[src/rtl/gate_sweep_ctrl.sv]
// Sweeps the four {a,b} vectors into a 2-input gate, samples its output after a
// settle time and checks it against a truth table, reporting errors and the first bad vector.
module gate_sweep_ctrl #(
    parameter logic [3:0] TRUTH      = 4'b0111,
    parameter int         SETTLE_CYC = 2,
    parameter int         NUM_PASSES = 1,
    parameter int         ERR_W      = 4
) (
    input  logic             clk,
    input  logic             rst_n,
    input  logic             start,
    input  logic             abort,
    input  logic             dut_c,
    output logic             dut_a,
    output logic             dut_b,
    output logic             busy,
    output logic             done,
    output logic             pass_ok,
    output logic [ERR_W-1:0] err_cnt,
    output logic             fail_valid,
    output logic [1:0]       fail_vec
);

    localparam logic [7:0] SETTLE_RELOAD = 8'(SETTLE_CYC - 1);
    localparam logic [7:0] LAST_PASS     = 8'(NUM_PASSES - 1);

    typedef enum logic [1:0] {IDLE, SETTLE, SAMPLE, DONE} state_t;

    state_t           state, state_nx;
    logic [1:0]       vec, vec_nx;
    logic [7:0]       settle_cnt, settle_nx;
    logic [7:0]       pass_cnt, pass_nx;
    logic             a_nx, b_nx;
    logic             pass_ok_nx;
    logic [ERR_W-1:0] err_nx;
    logic             fail_valid_nx;
    logic [1:0]       fail_vec_nx;
    logic             mismatch;

    assign mismatch = (dut_c != TRUTH[{dut_a, dut_b}]);
    assign busy     = (state == SETTLE) || (state == SAMPLE);
    assign done     = (state == DONE);

    always_ff @(posedge clk) begin
        if (!rst_n) begin
            state      <= IDLE;
            vec        <= 2'd0;
            settle_cnt <= 8'd0;
            pass_cnt   <= 8'd0;
            dut_a      <= 1'b0;
            dut_b      <= 1'b0;
            pass_ok    <= 1'b0;
            err_cnt    <= '0;
            fail_valid <= 1'b0;
            fail_vec   <= 2'd0;
        end else begin
            state      <= state_nx;
            vec        <= vec_nx;
            settle_cnt <= settle_nx;
            pass_cnt   <= pass_nx;
            dut_a      <= a_nx;
            dut_b      <= b_nx;
            pass_ok    <= pass_ok_nx;
            err_cnt    <= err_nx;
            fail_valid <= fail_valid_nx;
            fail_vec   <= fail_vec_nx;
        end
    end

    always_comb begin
        state_nx      = state;
        vec_nx        = vec;
        settle_nx     = settle_cnt;
        pass_nx       = pass_cnt;
        a_nx          = dut_a;
        b_nx          = dut_b;
        pass_ok_nx    = pass_ok;
        err_nx        = err_cnt;
        fail_valid_nx = fail_valid;
        fail_vec_nx   = fail_vec;

        case (state)
            IDLE: begin
                if (start && !abort) begin
                    state_nx      = SETTLE;
                    vec_nx        = 2'd0;
                    a_nx          = 1'b0;
                    b_nx          = 1'b0;
                    settle_nx     = SETTLE_RELOAD;
                    pass_nx       = 8'd0;
                    err_nx        = '0;
                    fail_valid_nx = 1'b0;
                    pass_ok_nx    = 1'b0;
                end
            end
            SETTLE: begin
                if (abort) begin
                    state_nx   = IDLE;
                    a_nx       = 1'b0;
                    b_nx       = 1'b0;
                    pass_ok_nx = 1'b0;
                end else if (settle_cnt == 8'd0) begin
                    state_nx = SAMPLE;
                end else begin
                    settle_nx = settle_cnt - 8'd1;
                end
            end
            SAMPLE: begin
                // An abort here throws away this vector's compare result.
                if (abort) begin
                    state_nx   = IDLE;
                    a_nx       = 1'b0;
                    b_nx       = 1'b0;
                    pass_ok_nx = 1'b0;
                end else begin
                    if (mismatch) begin
                        if (err_cnt != '1) begin
                            err_nx = err_cnt + 1'b1;
                        end
                        if (!fail_valid) begin
                            fail_valid_nx = 1'b1;
                            fail_vec_nx   = {dut_a, dut_b};
                        end
                    end
                    settle_nx = SETTLE_RELOAD;
                    if (vec != 2'd3) begin
                        vec_nx       = vec + 2'd1;
                        {a_nx, b_nx} = vec + 2'd1;
                        state_nx     = SETTLE;
                    end else if (pass_cnt < LAST_PASS) begin
                        pass_nx      = pass_cnt + 8'd1;
                        vec_nx       = 2'd0;
                        {a_nx, b_nx} = 2'b00;
                        state_nx     = SETTLE;
                    end else begin
                        {a_nx, b_nx} = 2'b00;
                        state_nx     = DONE;
                        pass_ok_nx   = (err_nx == '0);
                    end
                end
            end
            DONE: begin
                state_nx = IDLE;
                if (abort) begin
                    a_nx       = 1'b0;
                    b_nx       = 1'b0;
                    pass_ok_nx = 1'b0;
                end
            end
            default: state_nx = IDLE;
        endcase
    end

endmodule

[config.mk]
export PLATFORM = asap7
export DESIGN_NAME = gate_sweep_ctrl
export DESIGN_NICKNAME = d
export VERILOG_FILES = /design/src/rtl/gate_sweep_ctrl.sv
export SDC_FILE = /design/constraint.sdc
export NUM_CORES = 1
export LEC_CHECK = 0
export ABC_AREA = 1
export BUFFER_PORTS_ARGS = -buffer_cell BUFx4_ASAP7_75t_R
export CAP_MARGIN = 20
export CORE_UTILIZATION = 40
export CORNER = BC
export DETAILED_ROUTE_END_ITERATION = 10
export HOLD_SLACK_MARGIN = 5.0
export PLACE_DENSITY = 0.58
export SYNTH_ARGS = -nofsm -noshare
export SYNTH_HDL_FRONTEND = slang
export SYNTH_SLANG_ARGS = --single-unit
export TNS_END_PERCENT = 1
[constraint.sdc]
# times in ps, capacitances in fF
create_clock -name clk -period 170 [get_ports clk]
set_clock_uncertainty 10 [all_clocks]
set_input_delay 17 -clock clk [delete_from_list [all_inputs] [get_ports clk]]
set_output_delay 17 -clock clk [all_outputs]
set_load 3 [all_outputs]
==> results of run 1 <==
## flip-flops by register name, summed over array words and instances, names as in the netlist
register,flops
settle_cnt,8
err_cnt,4
fail_vec,2
state,2
vec,2
dut_a,1
dut_b,1
fail_valid,1
pass_ok,1
## worst min-delay path, stage by stage
cell and delay [ps]:
BUFx4 15, INVx2 7, AOI21x1 11, NOR2x1 8, AND3x1 11
## final cells by class
| cell class | instances | area [um^2] |
|---|---|---|
| flip-flops and latches | 22 | 6.43 |
| repair buffers | 53 | 5.04 |
| multi-input cells | 113 | 11.7 |
| fillers | 276 | 21.0 |
| inverters | 31 | 1.47 |
| well taps | 50 | 1.46 |
| clock buffers | 4 | 0.335 |
## placed cells by master, fill, tap and decap left out, types with 7 or more instances in the layout
| cell | n |
|---|---|
| NOR2x1 | 17 |
| OAI21x1 | 7 |
| AO21x1 | 9 |
| INVx1 | 24 |
| AOI21x1 | 20 |
| AND3x1 | 9 |
| BUFx4 | 15 |
| DFFHQNx1 | 21 |
| OA21x2 | 10 |
| BUFx3 | 31 |
| NAND2x1 | 20 |
## through the flow
stage	cell area [um^2]	TNS (ps)	utilization
after floorplan	20.1	-9.84	-
after global placement	25.0	-34.8	0.528
after detailed placement	25.0	-47.4	0.528
after CTS	26.4	-53.2	0.556
after global routing	26.4	-199	0.558
final	26.4	-73.0	0.558
## timing repair
action	in CTS	in global routing
endpoints found under the setup margin	8	22
pin swaps	3	3
hold buffers	2	1
resized for setup	5	0
setup buffers	9	0
endpoints found under the hold margin	8	1
## layer usage
| layer | up-vias | wire length, um | track usage |
|---|---|---|---|
| M1 | 652 | - | - |
| M2 | 802 | 166 | 0.146 |
| M3 | 63 | 173 | 0.119 |
| M4 | 10 | 31 | 0.0212 |
| M5 | 0 | 7 | 0.0173 |
| M6 | 0 | 0 | 0 |
| M7 | - | 0 | 0 |
## cell families after synthesis
kind of cell	after synthesis
and+or+nand+nor	65
DFF	22
AOI/OAI and AO/OA	48
buffers and inverters	36
## worst paths after layout
kind	slack, ps	endpoint	cells after the start	start
max	-17	busy	6	state[1]
min	10	state[1]	5	abort
max reg2reg	-12	pass_ok	10	state[0]
min reg2reg	31	settle_cnt[7]	1	settle_cnt[7]
## power by group through the flow
stage | sequential, mW | combinational, mW | clock [mW]
floorplan | 0.211 | 0.0626 | 0
global placement | 0.210 | 0.0882 | 0
detailed placement | 0.210 | 0.0889 | 0
CTS | 0.202 | 0.0951 | 0.105
global route | 0.202 | 0.0991 | 0.110
finish | 0.202 | 0.0951 | 0.103
==> results.toml, run 1 <==
[floorplan]
io_pins = 17
row_count = 25
die-area_um2 = 82.0
fp.dieH_um = 9.05
initial_core_util = 0.420
die_w_um = 9.05
core-area_um2 = 47.4

[synth]
yosys_warnings = 1
ys_seq_area_frac = 0.322
synth_most_common_cell = "INVx1"
async_flop_share = 0
synth_seq_cells = 22
synth_compound_area_frac = 0.264
synth_comb_area_leader = "simple AND/OR/NAND/NOR gates"
syn_area_um2 = 19.9
syn_avg_cell_area_um2 = 0.116
synth_xor_area_frac = 0
synthTopCellsByCount = "INVx1 (26), DFFHQNx1 (22), NAND2x1 (21), AOI21x1 (20), NOR2x1 (17)"
syn_nets = 176
synth_cell_type_count = 24
synth_simple_gate_area_share = 0.315
synthCells = 171
synth_top_cell_by_area = "DFFHQNx1"
synth.top_cell.area_share = 0.322
yosys-top-cells-area = "DFFHQNx1 (32%), AOI21x1 (12%), NAND2x1 (9.2%)"
synthAdderAreaFrac = 0
synth_flop_cell = "DFFHQNx1"

[clock_tree]
cts_max_level = 1
cts.sinks = 22
clk_pin_slew_ps = 29
root_buffer = "BUFx2"
clock_latency_ps = 36
cts_buffers = 3
clk_path_buf_depth = 2
cts_tree = "built"

[pwr]
p_sw_mw = 0.120
combPwrFrac = 0.237
clockPowerShare = 0.258
leakage_nw = 18.8
switching_share = 0.300
power_density_nw_per_um2 = 15200
p_int_mw = 0.280
peakVddDrop_uv = 3370
p_seq_frac = 0.505
total_power_mw = 0.400

[global_route]
grt_usage = 0.0624
grt_pass1_vias = 1514
grt_pass1_wl_um = 636
grt_overflow_total = 0
grt_max_degree = 13

[sta]
period_share = 1.10
relSlewSlack = 0.802
hold_ws_ps = 9.64
layout_setup_ws_ps = -16.8
finalSetupViolCount = 15
final_max_slew_viol_count = 0
worst-slew-pin-transition_ps = 63.2
rsz0062_at_grt = "true"
hold_viol_final = 0
fmaxAchievable_ghz = 5.35
min_period_ps = 187

[worst_setup_path]
critPathLaunchType = "flop"
arrival_ps = 160
critPathSlowestCell = "DFFHQNx1"
crit_fanout = 3
path_cells = "BUFx3 > INVx2 > NOR2x1 > BUFx6f > OR2x2 > BUFx6f"
cpMostUsedCell = "BUFx6f"
path_delay_family = "buffers and inverters"
cp-end-kind = "primary output"
path_class = "reg2out"
slowest_delay_ps = 42
crit_buf_inv = 4
critPathRequiredTime_ps = 143

[final_layout]
antennaDiodeCount = 0
area_growth_pct = 32.8
final_cell_count_no_fill = 273
layout.nets = 229
drive_above_1_share = 0.390

[drt]
vias = 1527
routed_wl_um = 378
drt_first_pass_iters = 2
ant_nets = 0
wl_per_cell_um = 1.38
drt_iter0_drc = 18
drcViolationCount = 0
viasPerCell = 5.59

[placed_design]
dp_hpwl_um = 299
io_buffer_count = 16
gp_congestion = 0.536
dpl.cell_count = 257
place_ws_ps = -9.79

[min_path]
min_path_type = "in2reg"

[status]
violations = "negative setup slack"
status = "finished, violations left"

[flow_run]
maxCapViolations = 0
No activity file was read; power rests on OpenSTA's default activity.
==> inputs of run 2 (changes only) <==
CTS_BUF_LIST = BUFx2_ASAP7_75t_R BUFx4_ASAP7_75t_R BUFx8_ASAP7_75t_R   (was default)
==> run 2 against run 1 <==
  * The run still ends with negative setup slack unresolved
  * Highest routed layer unchanged
  * Register-to-register slack gained 2 ps
  * First-iteration DRC count did not move
  * Fmax is essentially flat
  * Critical path depth is the same
  * Utilization grew 0.15 points
  * Flip-flop and latch count stayed put
  * Sequential share of layout area decreased by 0.067 points
  * Count of clock-buffer cells in the layout is the same
==> results.toml, run 2 (synthesized netlist as in run 1, its figures left out) <==
[sta]
final_max_slew_viol_count = 0
finalSetupViolCount = 9
hold_viol_final = 0
layout_setup_ws_ps = -16.8
fmaxAchievable_ghz = 5.35
min_period_ps = 187
worst-slew-pin-transition_ps = 63.7
tns_ps = -58.0
relSlewSlack = 0.801
period_share = 1.10
rsz0062_at_grt = "true"

[worst_setup_path]
rrSetupSlack_ps = -10
critPathRequiredTime_ps = 143
cp-end-kind = "primary output"
path_class = "reg2out"
path_cells = "BUFx3 > INVx2 > NOR2x1 > BUFx6f > OR2x2 > BUFx6f"
rr_worst_depth = 10
slowest_delay_ps = 43
r2r-start = "state[0]"
crit_fanout = 3
cpMostUsedCell = "BUFx6f"
critPathLaunchType = "flop"
critPathSlowestCell = "DFFHQNx1"
reg2reg_to = "pass_ok"
arrival_ps = 160

[final_layout]
largest-register = "settle_cnt"
antennaDiodeCount = 0
final_util = 0.559
most-common-layout-cells = "BUFx3 (31), INVx1 (23), DFFHQNx1 (21)"
final_common_cell = "BUFx3"
reg.largest.list = "settle_cnt (8), err_cnt (4)"
drive_above_1_share = 0.395
largest_reg_flops = 8
layout.nets = 229
area_growth_pct = 33.2

[drt]
viasPerCell = 5.62
vias = 1535
drcViolationCount = 0
wl_per_cell_um = 1.38
drt_first_pass_iters = 2
ant_nets = 0
routed_wl_um = 377
drt_iter0_drc = 18

[floorplan]
row_count = 25
initial_core_util = 0.420
core-area_um2 = 47.4
die-area_um2 = 82.0
io_pins = 17
fp.dieH_um = 9.05
die_w_um = 9.05

[global_route]
grt_pass1_wl_um = 634
grt_max_degree = 13
grt_pass1_vias = 1510
grt_overflow_total = 0
grt_usage = 0.0622

[placed_design]
gp_congestion = 0.536
place_ws_ps = -9.79
io_buffer_count = 16
dp_hpwl_um = 299

[pwr]
peakVddDrop_uv = 3400
power_density_nw_per_um2 = 15500
switching_share = 0.289
leakage_nw = 18.9
p_sw_mw = 0.119
p_seq_frac = 0.491
clockPowerShare = 0.278
p_int_mw = 0.292
combPwrFrac = 0.231

[clock_tree]
cts.sinks = 22
clk_path_buf_depth = 2
cts_tree = "built"
root_buffer = "BUFx2"
cts_max_level = 1
clock_latency_ps = 36
clk_pin_slew_ps = 28
cts_buffers = 3

[flow_run]
maxCapViolations = 0

[min_path]
whs_endpoint = "state[1]"
worstHoldStart = "abort"
min_path_type = "in2reg"
min_path_cells = 5

[status]
violations = "negative setup slack"
status = "finished, violations left"
## run 2: changes by cell type in the layout (fill, tap and decap cells not counted)
cell    previous run  this run
BUFx4f             1         0
BUFx8              0         1
INVx1             24        23
INVx2              6         7
## run 2: layer usage
metal  global-route usage  wire [um]  vias up
M3                  0.119        173       69
M5                 0.0173          8        0
M2                  0.145        164      804
M4                 0.0212         31       10
M6                      0          0        0
M1                      -          -      652
M7                      0          0        -
## run 2: worst max path at each step
stage | from | end | slack (ps) | cells past startpoint
3_5_place_dp | state[0] | fail_vec[1] | -10 | 8
5_1_grt | state[1] | busy | -24 | 6
3_3_place_gp | state[0] | fail_vec[1] | -7 | 8
4_1_cts | state[1] | busy | -15 | 6
6_report | state[1] | busy | -17 | 6
2_1_floorplan | settle_cnt[0] | settle_cnt[0] | -3 | 6
## run 2: cell type report
cell class	count	area [um^2]
Multi-Input combinational cell	113	11.7
Timing Repair Buffer	53	5.04
Fill cell	275	20.9
Tap cell	50	1.46
Sequential cell	22	6.43
Clock buffer	4	0.394
Inverter	31	1.49
## run 2: power groups by stage
| stage | combinational, mW | clock [mW] | sequential (mW) |
|---|---|---|---|
| after CTS | 0.0951 | 0.116 | 0.202 |
| after global placement | 0.0882 | 0 | 0.210 |
| final | 0.0952 | 0.114 | 0.202 |
| after detailed placement | 0.0889 | 0 | 0.210 |
| after floorplan | 0.0626 | 0 | 0.211 |
| after global routing | 0.0992 | 0.122 | 0.202 |
## run 2: through the flow
stage	hold WS, ps	instance area [um^2]	instances	power, mW
floorplan	24.8	20.1	171	0.274
detailed placement	29.6	25.0	257	0.299
CTS	5.67	26.4	272	0.414
global placement	29.6	25.0	257	0.298
global route	9.34	26.5	273	0.423
finish	10.2	26.5	273	0.412
## run 2: worst max-delay path, delay by kind of cell, from the launching register on
family        cells  cell delay [ps]
flops             1               43
simple gates      2               27
buf+inv           4               54
## run 2: repair_timing
item                       in CTS  in global routing
hold endpoints to repair        8                  1
setup buffers                   9                  0
setup endpoints to repair       8                 22
resized for setup               5                  1
pin swaps                       3                  1
hold buffers                    2                  1
==> inputs of run 3 (changes only) <==
CORE_MARGIN = 2   (was default)
==> run 3 against run 2 <==
  * The flow still finishes with violations (negative setup slack)
  * Via count fell by 0.46%
  * Critical path depth rose by 3
  * Routed wire length down 1.3%
  * Die area is 49% higher
  * Cell count shrank 1.5%
  * Hold slack improved by 3.2 ps
  * Register-to-register slack got worse by 3 ps
==> results.toml, run 3 (synthesized netlist as in run 1, its figures left out) <==
[status]
status = "finished, violations left"
violations = "negative setup slack"

[worst_setup_path]
critPathSlowestCell = "DFFHQNx2"
critPathLaunchType = "flop"
path_class = "reg2reg"
slowest_delay_ps = 50
path_cells = "BUFx6f > BUFx6f > NOR2x2 > BUFx3 > AND4x1 > NAND2x1 > NOR2x1 > NAND2x1 > AOI21x1"
crit_start = "state[1]"
arrival_ps = 201
r2r-start = "state[1]"
rr_worst_depth = 9
worstSetupPathDepth = 9
reg2reg_to = "pass_ok"
rrSetupSlack_ps = -13
cp-end-kind = "flop"
endpoint = "pass_ok"
crit_fanout = 3
critPathRequiredTime_ps = 188
crit_buf_inv = 3
path_delay_family = "simple AND/OR/NAND/NOR gates"

[drt]
ant_nets = 0
drt-m2-wl_um = 175
vias = 1528
drt_first_pass_iters = 2
wl_m4_um = 28
drcViolationCount = 0
wl_m3_um = 160
wl_per_cell_um = 1.38
viasPerCell = 5.68
drt_iter0_drc = 15
routed_wl_um = 372

[global_route]
grt_overflow_total = 0
grt_pass1_vias = 1411
grt_pass1_wl_um = 625
grt_usage = 0.0385
grt_max_degree = 13

[sta]
rsz0062_at_grt = "true"
hold_viol_final = 0
final_max_slew_viol_count = 0
fmaxAchievable_ghz = 5.46
worst-slew-pin-transition_ps = 64.8
finalSetupViolCount = 17
min_period_ps = 183
tns_ps = -98.3
layout_setup_ws_ps = -13.1
relSlewSlack = 0.798
period_share = 1.08

[pwr]
leakage_nw = 19.0
peakVddDrop_uv = 3260
total_power_mw = 0.390
power_density_nw_per_um2 = 14800

[floorplan]
core-area_um2 = 47.0
fp.dieH_um = 11.1
row_count = 25
die-area_um2 = 122
die_w_um = 11.1
initial_core_util = 0.423
io_pins = 17

[clock_tree]
cts_max_level = 1
clock_latency_ps = 35
cts_buffers = 3
root_buffer = "BUFx2"
clk_pin_slew_ps = 27
cts.sinks = 22
clk_path_buf_depth = 2
cts_tree = "built"

[final_layout]
largest_reg_flops = 8
drive_above_1_share = 0.393
area_growth_pct = 32.2
layout.nets = 225
final_common_cell = "INVx1"
reg.largest.list = "settle_cnt (8), err_cnt (4)"
most-common-layout-cells = "INVx1 (24), BUFx3 (23), NAND2x1 (20), AOI21x1 (20), DFFHQNx1 (19)"
final_cell_count_no_fill = 269
antennaDiodeCount = 0
largest-register = "settle_cnt"
fillers = 260
regArea_um2 = 6.46
multi_input_area_um2 = 11.8

[placed_design]
io_buffer_count = 16
dp_hpwl_um = 294
gp_congestion = 0.552
dpl.cell_count = 257

[flow_run]
maxCapViolations = 0

[min_path]
min_path_type = "in2reg"
run 3: through the flow:
step | setup slack [ps] | instance area, um^2 | hold slack, ps | util
finish | -13.1 | 26.3 | 13.5 | 0.559
floorplan | -3.28 | 20.1 | 24.8 | -
detailed placement | -9.66 | 25.0 | 30.2 | 0.532
CTS | -13.3 | 26.3 | 5.96 | 0.559
global route | -17.9 | 26.3 | 12.6 | 0.559
global placement | -6.44 | 25.0 | 29.4 | 0.532
run 3: worst min path at each step:
stage,startpoint,to,slack [ps],cells past startpoint
6_report,rst_n,err_cnt[0],13,4
5_1_grt,rst_n,err_cnt[0],13,4
4_1_cts,start,state[1],6,4
3_5_place_dp,settle_cnt[7],settle_cnt[7],30,1
3_3_place_gp,settle_cnt[7],settle_cnt[7],29,1
2_1_floorplan,start,state[1],25,3
run 3: metal layers:
metal | global-route usage | share of wire | vias up
M1 | - | - | 644
M3 | 0.0693 | 0.43 | 57
M4 | 0.0114 | 0.075 | 11
M5 | 0.0114 | 0.024 | 0
M6 | 0 | 0 | 0
M7 | 0 | 0 | -
M2 | 0.0949 | 0.47 | 816
run 3: cell type report:
class / instances / share of cell area
clock buffers: 4 / 0.0111
inverters: 31 / 0.0571
multi-input cells: 113 / 0.447
flip-flops and latches: 22 / 0.246
well taps: 50 / 0.0554
repair buffers: 49 / 0.184
run 3: tightest hold or removal path, cell delays in order:
cell,delay (ps)
BUFx2,10
BUFx2,12
BUFx4,18
AND2x2,14
run 3: what timing repair did:
item | in CTS | in global routing
endpoints found under the setup margin | 14 | 22
gates resized for setup | 13 | 3
setup buffers | 5 | 0
pin swaps | 3 | 5
hold endpoints to repair | 8 | 1
hold buffers | 3 | 1
run 3: where the power goes:
group          switching (mW)  total (mW)  internal (mW)
logic                  0.0526      0.0951         0.0425
clock network          0.0609      0.0925         0.0316
registers             0.00287       0.202          0.199
total                   0.116       0.390          0.273
